===== src/rtl/i2s_clk_pkg.sv =====
// ---------------------------------------------------------------------------
// i2s_clk_pkg
// Shared definitions for the audio clock generator:
//   - mode_e  : framing mode (I2S 50 % LRCLK or DSP one-BCLK frame sync)
//   - state_e : run-control states of the BCLK/LRCLK engine
//   - idx_width() and default-width localparams used to size index ports
// ---------------------------------------------------------------------------
package i2s_clk_pkg;

    typedef enum logic {
        MODE_I2S = 1'b0,
        MODE_DSP = 1'b1
    } mode_e;

    typedef enum logic [1:0] {
        ST_STOPPED  = 2'd0,
        ST_RUNNING  = 2'd1,
        ST_DRAINING = 2'd2
    } state_e;

    // Index widths never collapse to zero bits, even for a count of one.
    function automatic int idx_width(input int n);
        return (n > 1) ? $clog2(n) : 1;
    endfunction

    localparam int DEF_MCLK_HALF_DIV = 5;
    localparam int DEF_BCLK_HALF_DIV = 2;
    localparam int DEF_SLOT_WIDTH    = 32;
    localparam int DEF_N_SLOTS       = 2;
    localparam int DEF_SLOT_IDX_W    = idx_width(DEF_N_SLOTS);
    localparam int DEF_BIT_IDX_W     = idx_width(DEF_SLOT_WIDTH);

endpackage


===== src/rtl/clk_div_ce.sv =====
// ---------------------------------------------------------------------------
// clk_div_ce
// Generic terminal-count divider. Counts 0..DIV-1 on every cycle where 'ce'
// is high and raises 'tick' combinationally in the cycle the count sits at
// its terminal value, so the parent can toggle a clock in that same cycle.
// Ports:
//   sys_clk, reset : clock and asynchronous active-high reset
//   clear          : synchronous clear, overrides ce and suppresses tick
//   ce             : count enable
//   tick           : terminal-count strobe (ce && count == DIV-1)
// ---------------------------------------------------------------------------
module clk_div_ce
    import i2s_clk_pkg::*;
#(
    parameter int DIV = 2
) (
    input  logic sys_clk,
    input  logic reset,
    input  logic clear,
    input  logic ce,
    output logic tick
);

    localparam int            CW   = idx_width(DIV);
    localparam logic [CW-1:0] LAST = CW'(DIV - 1);

    logic [CW-1:0] count;

    // The strobe is gated by clear so a held-off divider never reports an
    // edge, even if a stale terminal count were still present.
    assign tick = ce && !clear && (count == LAST);

    // Count register: clears synchronously on 'clear', wraps at DIV-1 when
    // enabled, and otherwise holds so the phase survives disabled cycles.
    always_ff @(posedge sys_clk or posedge reset) begin
        if (reset) begin
            count <= '0;
        end else if (clear) begin
            count <= '0;
        end else if (ce) begin
            count <= (count == LAST) ? '0 : count + CW'(1);
        end
    end

endmodule


===== src/rtl/i2s_clock_gen.sv =====
// ---------------------------------------------------------------------------
// i2s_clock_gen
// Audio clock generator producing MCLK, BCLK and LRCLK/FS from sys_clk with
// frame-aligned start and graceful stop.
// Parameters:
//   mclk_half_div : sys_clk cycles per MCLK half-period (>=1)
//   bclk_half_div : MCLK periods per BCLK half-period (>=1)
//   slot_width    : BCLK periods per slot (>=8)
//   n_slots       : slots per frame (even, 2..16)
// Ports:
//   sys_clk, reset : clock and asynchronous active-high reset
//   clk_lock       : PLL lock; low holds everything stopped and cleared
//   enable         : request BCLK/LRCLK run
//   mode           : 0 = I2S, 1 = DSP/TDM (sampled at frame boundaries)
//   mclk, bclk     : generated clocks (registered)
//   lrclk          : LRCLK in I2S mode, frame-sync pulse in DSP mode
//   bclk_rise/fall : one-cycle strobes in the cycle bclk changes
//   frame_start    : strobe on the fall that begins slot 0, bit 0
//   slot, bit_idx  : current slot and bit (bit 0 is the MSB)
//   running        : BCLK engine active (RUNNING or DRAINING)
// ---------------------------------------------------------------------------
module i2s_clock_gen
    import i2s_clk_pkg::*;
#(
    parameter int mclk_half_div = DEF_MCLK_HALF_DIV,
    parameter int bclk_half_div = DEF_BCLK_HALF_DIV,
    parameter int slot_width    = DEF_SLOT_WIDTH,
    parameter int n_slots       = DEF_N_SLOTS
) (
    input  logic                             sys_clk,
    input  logic                             reset,
    input  logic                             clk_lock,
    input  logic                             enable,
    input  logic                             mode,
    output logic                             mclk,
    output logic                             bclk,
    output logic                             lrclk,
    output logic                             bclk_rise,
    output logic                             bclk_fall,
    output logic                             frame_start,
    output logic [idx_width(n_slots)-1:0]    slot,
    output logic [idx_width(slot_width)-1:0] bit_idx,
    output logic                             running
);

    localparam int                SLOT_W     = idx_width(n_slots);
    localparam int                BIT_W      = idx_width(slot_width);
    localparam logic [SLOT_W-1:0] SLOT_LAST  = SLOT_W'(n_slots - 1);
    localparam logic [SLOT_W-1:0] SLOT_HALF  = SLOT_W'(n_slots / 2);
    localparam logic [BIT_W-1:0]  BIT_LAST   = BIT_W'(slot_width - 1);

    state_e            state_q;
    state_e            state_d;
    mode_e             mode_lat;
    mode_e             mode_lat_d;

    logic              mclk_d;
    logic              bclk_d;
    logic              lrclk_d;
    logic              rise_d;
    logic              fall_d;
    logic              fs_d;
    logic              running_d;
    logic [SLOT_W-1:0] slot_d;
    logic [BIT_W-1:0]  bit_d;

    logic              mclk_tick;
    logic              mclk_rise_ev;
    logic              bclk_tick;
    logic              bclk_clear;
    logic              is_rise;
    logic              is_fall;

    logic              bit_wrap;
    logic              wrap_frame;
    logic [BIT_W-1:0]  bit_nx;
    logic [SLOT_W-1:0] slot_nx;
    logic [SLOT_W-1:0] slot_after;

    // MCLK half-period divider: free-runs whenever the PLL is locked.
    clk_div_ce #(
        .DIV (mclk_half_div)
    ) u_mclk_div (
        .sys_clk (sys_clk),
        .reset   (reset),
        .clear   (!clk_lock),
        .ce      (clk_lock),
        .tick    (mclk_tick)
    );

    // A BCLK edge may only happen on an MCLK rising event, which keeps
    // BCLK phase-locked to MCLK.
    assign mclk_rise_ev = mclk_tick && !mclk;
    assign bclk_clear   = !clk_lock || (state_q == ST_STOPPED);

    // BCLK half-period divider, stepped by MCLK rising events while the
    // engine is active; held cleared while stopped so every start begins
    // with a full low half-period.
    clk_div_ce #(
        .DIV (bclk_half_div)
    ) u_bclk_div (
        .sys_clk (sys_clk),
        .reset   (reset),
        .clear   (bclk_clear),
        .ce      (mclk_rise_ev),
        .tick    (bclk_tick)
    );

    assign is_rise = bclk_tick && !bclk;
    assign is_fall = bclk_tick && bclk;

    // Position arithmetic for the next falling edge: bit index wraps at the
    // slot width, the slot steps on each bit wrap, and a combined wrap marks
    // the start of a new frame. slot_after is the slot following the new one
    // and decides the LRCLK half one BCLK ahead of its MSB.
    always_comb begin
        bit_wrap   = (bit_idx == BIT_LAST);
        wrap_frame = bit_wrap && (slot == SLOT_LAST);
        bit_nx     = bit_wrap ? '0 : bit_idx + BIT_W'(1);
        slot_nx    = slot;
        if (bit_wrap) begin
            slot_nx = (slot == SLOT_LAST) ? '0 : slot + SLOT_W'(1);
        end
        slot_after = (slot_nx == SLOT_LAST) ? '0 : slot_nx + SLOT_W'(1);
    end

    // State register for the run-control FSM.
    always_ff @(posedge sys_clk or posedge reset) begin
        if (reset) begin
            state_q <= ST_STOPPED;
        end else begin
            state_q <= state_d;
        end
    end

    // Next-state logic. Lock loss beats everything. Starting waits for an
    // MCLK rising event so BCLK begins aligned. Dropping enable drains to
    // the end of the frame; the drain ends on the fall that would otherwise
    // begin the next frame, unless enable has come back first.
    always_comb begin
        state_d = state_q;
        if (!clk_lock) begin
            state_d = ST_STOPPED;
        end else begin
            case (state_q)
                ST_STOPPED: begin
                    if (enable && mclk_rise_ev) begin
                        state_d = ST_RUNNING;
                    end
                end
                ST_RUNNING: begin
                    if (!enable) begin
                        state_d = ST_DRAINING;
                    end
                end
                ST_DRAINING: begin
                    if (enable) begin
                        state_d = ST_RUNNING;
                    end else if (is_fall && wrap_frame) begin
                        state_d = ST_STOPPED;
                    end
                end
                default: begin
                    state_d = ST_STOPPED;
                end
            endcase
        end
    end

    // Output/datapath next values. On start the indices are parked on the
    // last bit of the last slot so the very first fall produces frame_start
    // after exactly one BCLK period of lead (FS high in DSP, LRCLK low in
    // I2S). Within a frame every decision uses the latched mode; the new
    // mode is taken only on the frame_start fall, so a mid-frame change
    // never reshapes the frame in progress.
    always_comb begin
        mclk_d     = mclk;
        bclk_d     = bclk;
        lrclk_d    = lrclk;
        slot_d     = slot;
        bit_d      = bit_idx;
        running_d  = running;
        mode_lat_d = mode_lat;
        rise_d     = 1'b0;
        fall_d     = 1'b0;
        fs_d       = 1'b0;

        if (mclk_tick) begin
            mclk_d = ~mclk;
        end

        if (!clk_lock) begin
            mclk_d     = 1'b0;
            bclk_d     = 1'b0;
            lrclk_d    = 1'b0;
            slot_d     = '0;
            bit_d      = '0;
            running_d  = 1'b0;
            mode_lat_d = MODE_I2S;
        end else begin
            case (state_q)
                ST_STOPPED: begin
                    if (state_d == ST_RUNNING) begin
                        bclk_d     = 1'b0;
                        slot_d     = SLOT_LAST;
                        bit_d      = BIT_LAST;
                        running_d  = 1'b1;
                        mode_lat_d = mode_e'(mode);
                        lrclk_d    = (mode_e'(mode) == MODE_DSP);
                    end
                end
                default: begin
                    running_d = 1'b1;
                    if (is_rise) begin
                        bclk_d = 1'b1;
                        rise_d = 1'b1;
                    end
                    if (is_fall) begin
                        bclk_d = 1'b0;
                        fall_d = 1'b1;
                        if (state_d == ST_STOPPED) begin
                            lrclk_d   = 1'b0;
                            slot_d    = '0;
                            bit_d     = '0;
                            running_d = 1'b0;
                        end else begin
                            bit_d  = bit_nx;
                            slot_d = slot_nx;
                            fs_d   = wrap_frame;
                            if (wrap_frame) begin
                                mode_lat_d = mode_e'(mode);
                            end
                            if (mode_lat == MODE_DSP) begin
                                lrclk_d = (bit_nx == BIT_LAST) && (slot_nx == SLOT_LAST);
                            end else if (bit_nx == BIT_LAST) begin
                                lrclk_d = (slot_after >= SLOT_HALF);
                            end
                        end
                    end
                end
            endcase
        end
    end

    // Output registers: every port is driven from a flop on sys_clk.
    always_ff @(posedge sys_clk or posedge reset) begin
        if (reset) begin
            mclk        <= 1'b0;
            bclk        <= 1'b0;
            lrclk       <= 1'b0;
            bclk_rise   <= 1'b0;
            bclk_fall   <= 1'b0;
            frame_start <= 1'b0;
            slot        <= '0;
            bit_idx     <= '0;
            running     <= 1'b0;
            mode_lat    <= MODE_I2S;
        end else begin
            mclk        <= mclk_d;
            bclk        <= bclk_d;
            lrclk       <= lrclk_d;
            bclk_rise   <= rise_d;
            bclk_fall   <= fall_d;
            frame_start <= fs_d;
            slot        <= slot_d;
            bit_idx     <= bit_d;
            running     <= running_d;
            mode_lat    <= mode_lat_d;
        end
    end

endmodule


===== config.mk =====
export PLATFORM = ihp-sg13g2
export DESIGN_NAME = i2s_clock_gen
export DESIGN_NICKNAME = d
export VERILOG_FILES = /design/src/rtl/i2s_clk_pkg.sv /design/src/rtl/clk_div_ce.sv /design/src/rtl/i2s_clock_gen.sv
export SDC_FILE = /design/constraint.sdc
export NUM_CORES = 1
export LEC_CHECK = 0
export ABC_AREA = 1
export CAP_MARGIN = 20
export CORE_UTILIZATION = 35
export CTS_CLUSTER_SIZE = 8
export DETAILED_ROUTE_END_ITERATION = 6
export DONT_BUFFER_PORTS = 1
export GPL_ROUTABILITY_DRIVEN = 0
export PLACE_DENSITY = 0.54
export RECOVER_POWER = 25
export SYNTH_ARGS = -nofsm -noshare
export SYNTH_HDL_FRONTEND = slang
export SYNTH_SLANG_ARGS = --single-unit

===== constraint.sdc =====
create_clock -name sys_clk -period 2.6 [get_ports sys_clk]
set_clock_uncertainty 0.15 [all_clocks]
set_input_delay 0 -clock sys_clk [delete_from_list [all_inputs] [get_ports sys_clk]]
set_output_delay 0 -clock sys_clk [all_outputs]
set_load 0.05 [all_outputs]

Word level (Yosys, flattened, before mapping)

Index checks and enable logic that the tools add are counted.

Logic and storage cells: 113
Output and inout bits: 13
Latch bits: 0
Input bits: 5
Memory bits (read-only): 0
Register bits: 20
Memory bits (writable): 0
Memories kept: 0

Divide/modulo/power cells: 0
$mul: 0
Order comparisons: 1
Mux-type cells: 58
Eq/ne operators: 13
Add/subtract/negate cells: 5
Bitwise gates (word level): 1
Shift-type cells: 0
Reductions and logical operators: 22

Operators with widths:

| cell                  | count |
|---|---|
| $mux W1               | 44 |
| $mux W5               | 6 |
| $eq A5 B5 Y1 const B  | 2 |
| $logic_and A1 B1 Y1   | 10 |
| $mux W2               | 5 |
| $mux W3               | 2 |
| $ne A3 B1 Y1 const B  | 2 |
| $pmux W2 S3           | 1 |
| $add A5 B1 Y5 const B | 1 |
| $ne A5 B1 Y1 const B  | 1 |
| $eq A2 B1 Y1 const B  | 2 |
| $logic_not A1 Y1      | 4 |
| $logic_not A2 Y1      | 2 |
| $ne A4 B1 Y1 const B  | 1 |
| $reduce_and A2 Y1     | 2 |
| $reduce_and A4 Y1     | 1 |
| $add A1 B1 Y1 const B | 3 |
| $add A3 B1 Y3 const B | 1 |
| $eq A3 B3 Y1 const B  | 1 |
| $ne A3 B2 Y1 const B  | 1 |
| $ne A3 B3 Y1 const B  | 1 |
| $reduce_and A3 Y1     | 1 |
| $eq A2 B2 Y1 const B  | 1 |
| $ne A2 B1 Y1 const B  | 1 |
| 4 further kinds       | 4 |

Depth between registers and ports, before layout

Word-level depth: 16
Mapped depth: 13
Depth with buffers taken out: 13

Modules after synthesis

From an unflattened synthesis, not the netlist that was laid out.

Cells, all modules: 143
Area, all modules: 2053.7 sq um

Modules (own cells, without submodules):

| module                   | cells each | area an instance (sq um) | times used | seq. area each (sq um) |
|---|---|---|---|---|
| i2s_clock_gen            | 112        | 1614.6                   | 1          | 783.8 |
| clk_div_ce at u_mclk_div | 23         | 330.2                    | 1          | 147.0 |
| clk_div_ce at u_bclk_div | 8          | 108.9                    | 1          | 49.0 |

Worst setup path after synthesis

No wires, ideal clock.

Path type: register to register
From: register bit_idx[1]
To: register mode_lat
Data arrival time: 1.157 ns
Required time: 2.332 ns
Period minus slack after synthesis: 1.425 ns
Stages on the path, launching flop included: 13
Buffers on the path: 0
Library setup time: 0.118 ns
Setup slack: 1.175 ns
Cells stage by stage: dfrbpq_1 -> nand2_2 -> nor2_2 -> nand2_2 -> nor2_1 -> nand3_1 -> nand2_2 -> nand2_2 -> nand2_2 -> nand2_2 -> nand2_2 -> nand2_2 -> nand2_2

Word-level cells in the longest chain between the ends: 10
Elaborated cells between the ends (all ways): 13
Classes of those cells: eq/ne: 5; mux: 4; reduce/logical: 4

Ends and longest elaborated chain:

| what                                                                 | line                                       | text |
|---|---|---|
| start, declared                                                      | i2s_clock_gen.sv:42                        | `output logic [idx_width(slot_width)-1:0] bit_idx,` |
| start signal, assigned                                               | i2s_clock_gen.sv:266                       | `bit_idx <= bit_d;` |
| $eq A5 B5 Y1 *                                                       | i2s_clock_gen.sv:117                       | `bit_wrap = (bit_idx == BIT_LAST);` |
| $logic_and A1 B1 Y1 *                                                | i2s_clock_gen.sv:118                       | `wrap_frame = bit_wrap && (slot == SLOT_LAST);` |
| $logic_and A1 B1 Y1                                                  | i2s_clock_gen.sv:159                       | `end else if (is_fall && wrap_frame) begin` |
| $mux W2                                                              | i2s_clock_gen.sv:159                       |  |
| $mux W2                                                              | i2s_clock_gen.sv:157                       | `if (enable) begin` |
| $pmux W2 S3                                                          | i2s_clock_gen.sv:145                       | `case (state_q)` |
| $mux W2                                                              | i2s_clock_gen.sv:142                       | `if (!clk_lock) begin` |
| $eq A2 B1 Y1 / $logic_not A2 Y1 (equally long branches)              | i2s_clock_gen.sv:203, i2s_clock_gen.sv:221 |  |
| $ne A3 B2 Y1 (no source line) / $ne A3 B3 Y1 (equally long branches) | -                                          |  |
| $reduce_and A4 Y1 (no source line) *                                 | -                                          |  |
| end signal, assigned                                                 | i2s_clock_gen.sv:268                       | `mode_lat <= mode_lat_d;` |
| end, declared                                                        | i2s_clock_gen.sv:54                        | `mode_e mode_lat;` |

Every way passes the cells marked *; elsewhere a longest branch is shown, timed or not.
A chain may end at the register's enable or synchronous reset.

Worst setup path in the final report

Ends and elaborated chain as after synthesis.

==> flow_metrics.tcl <==
set metrics [dict create \
    clockBufferDepth 2 \
    cts.clk_slew.worst_paths_ps 40 \
    die_h_um 108 \
    fanout_violations 0 \
    synth_flop_cell "dfrbpq_1" \
    startpoint_type "flip-flop" \
    criticalPathCategory "reg -> reg" \
    antennaDiodeCount 0 \
    holdWs_ps 136 \
    syn_area_per_cell_um2 15.2 \
    grt_first_pass_wirelength_mm 5.19 \
    drc 0 \
    crit_path_top_delay_cell "dfrbpq_1" \
    htreeDepth 2 \
    grt_pass1_vias 877 \
    drive_above_1_share_pct 20.4 \
    grt.overflow.total 0 \
    ios 18 \
    initial_core_util_pct 37.9 \
    cp_data_required_time_ps 2520 \
    die_w_um 108 \
    tns_ps 0 \
    routed_wl_mm 3.00 \
    finalCriticalPeriod_ps 1670 \
    coreArea_um2 4930 \
    cts_sinks 20 \
    seq_area_frac_synth_pct 52.4 \
    synth_warnings 1 \
    io_buffers 0 \
    yosys.area.top_type "dfrbpq_1" \
    cp-end-kind "flip-flop" \
    hp-class "reg -> reg" \
    drtPass1Iterations 4 \
    viasPerCell 5.88 \
    path_cells "nand2_2 -> nor2_2 -> nand2_2 -> nor2_1 -> nand3_1 -> nand2_2 -> nand2_2 -> buf_1 -> nand2_2 -> nand2_2 -> nand2_2 -> nand2_2 -> nand2_2" \
    cts_root_buf "buf_4" \
    arrival_ps 1590 \
    dieArea_um2 11700 \
    powerDensity_nw_per_um2 311 \
    slew_headroom_pct 88.4 \
    power.leakage_nw 187 \
    synth_common_cells "inv_1 (24), dfrbpq_1 (20), nand2_1 (14)" \
    cts_setup_buffers 0 \
    p_sw_share_pct 18.4 \
    fin_crit_sh_pct 64.3 \
    tap-cell-count 0 \
    tightest_slew_ps 292 \
    synth_area_leaders "dfrbpq_1 (52%), inv_1 (7.0%), nand2_2 (7.0%)" \
    postSynthRegisterBits 20 \
    finalMaxSlewViolations 0 \
    status "complete, no violations" \
    clk_latency_ps 190 \
    grt_use_total_pct 4.08 \
    antenna_found_initial 0 \
    synth_area_um2 1870 \
    crit_top_cell "nand2_2" \
    ys_types 21 \
    drt_iter0_markers 52 \
    synth_fp_nets 128 \
    via_count 806 \
    p_clk_share_pct 20.8 \
    dp_hpwl_mm 2.37 \
    num-nets-final 144 \
    p_int_uw 523 \
    synth_cells 123 \
    setup_violations 0 \
    p_sw_uw 118 \
    grt_max_degree 9 \
    max_cap_viol_count 0 \
    num_rows 18 \
    yosysMostFrequentCell "inv_1" \
    seqPwrFrac_pct 72.7 \
    max_freq_ghz 0.598 \
    synthToLayoutAreaGrowth_pct 10.3 \
    yosysTopAreaCellShare_pct 52.4 \
    rsz0062_at_grt "no" \
    final-hold-violation-count 0 \
    ant_nets 0 \
    cts_inserted_buffers 5 \
    cts_tree "built" \
    vdd_drop_max_uv 1550 \
    max_stage_delay_ps 350 \
    post_drt_wl_per_cell_um 21.9 \
    combPwrFrac_pct 6.5 \
    crit_fanout 6 \
]
per-stage QoR:
step | utilization [%] | area (um^2) | power, mW | std cells | setup slack (ps)
6_report | 41.8 | 2060 | 0.641 | 137 | 928
5_1_grt | 41.8 | 2060 | 0.666 | 137 | 788
4_1_cts | 41.8 | 2060 | 0.648 | 137 | 909
3_5_place_dp | 38.3 | 1890 | 0.507 | 126 | 957
3_3_place_gp | 38.3 | 1890 | 0.507 | 126 | 1000
2_1_floorplan | - | 1870 | 0.496 | 123 | 1170
path summary, 6_finish.rpt:
check	from	end	slack [ps]	cells past startpoint
setup / recovery	bit_idx[1]$_DFFE_PP0P_	mode_lat$_DFFE_PP0P_	930	13
max in group asynchronous	reset	mode_lat$_DFFE_PP0P_	1730	3
min in group asynchronous	reset	u_mclk_div.count[0]$_DFF_PP0_	280	2
setup reg to reg	bit_idx[1]$_DFFE_PP0P_	mode_lat$_DFFE_PP0P_	930	13
hold reg to reg	u_mclk_div.count[0]$_DFF_PP0_	u_mclk_div.count[0]$_DFF_PP0_	140	1
hold / removal	u_mclk_div.count[0]$_DFF_PP0_	u_mclk_div.count[0]$_DFF_PP0_	140	1
repair_timing:
action,in CTS,in global routing
gates resized for setup,0,0
endpoints found under the hold margin,23,0
hold buffers,6,0
registers in the layout, indices dropped and copies added, names as in the netlist:
| register | count |
|---|---|
| mode_lat | 1 |
| state_q | 2 |
| bclk_fall | 1 |
| bit_idx | 5 |
| mclk | 1 |
| slot | 1 |
| u_mclk_div.count | 3 |
| running | 1 |
| bclk_rise | 1 |
| frame_start | 1 |
| bclk | 1 |
| u_bclk_div.count | 1 |
| lrclk | 1 |
area by class of cell:
cell class / instances / area (um^2)
clock buffers: 5 / 72.6
fillers: 309 / 2870
repair buffers: 9 / 120
flip-flops and latches: 20 / 980
multi-input cells: 77 / 740
inverters: 26 / 149
per-layer routing:
layer	vias to the layer above	global-route usage [%]	wire, um
Metal1	441	-	-
Metal2	359	10.1	1580
Metal3	6	6.68	1380
Metal4	0	0	39
Metal5	-	0	0
power groups by stage:
| stage | combinational [mW] | clock [mW] | sequential (mW) |
|---|---|---|---|
| finish | 0.0418 | 0.133 | 0.466 |
| floorplan | 0.0288 | 0 | 0.467 |
| global route | 0.0476 | 0.151 | 0.468 |
| CTS | 0.0422 | 0.140 | 0.466 |
| detailed placement | 0.0360 | 0 | 0.471 |
| global placement | 0.0358 | 0 | 0.471 |
logic make-up after synthesis:
logic type             synth area share [%]
buffers and inverters                  7.96
AND/OR/NAND/NOR                        25.8
AO/OA/AOI/OAI                          11.4
XOR/XNOR                               2.33
flip-flops                             52.4
critical path, delay by kind of cell (launching register included):
kind          cells  cell delay (ps)
buf+inv           1              140
flops             1              350
simple gates     12              940
cell usage in the layout, fill, tap and decap left out, types with 6 or more instances in the layout:
cell type	Yosys	layout
a21oi_1	7	7
a22oi_1	7	7
dfrbpq_1	20	20
dlygate4sd3_1	0	6
inv_1	24	24
nand2_1	14	14
nand2_2	12	12
nor2_1	10	10
No activity file was read; power rests on OpenSTA's default activity.
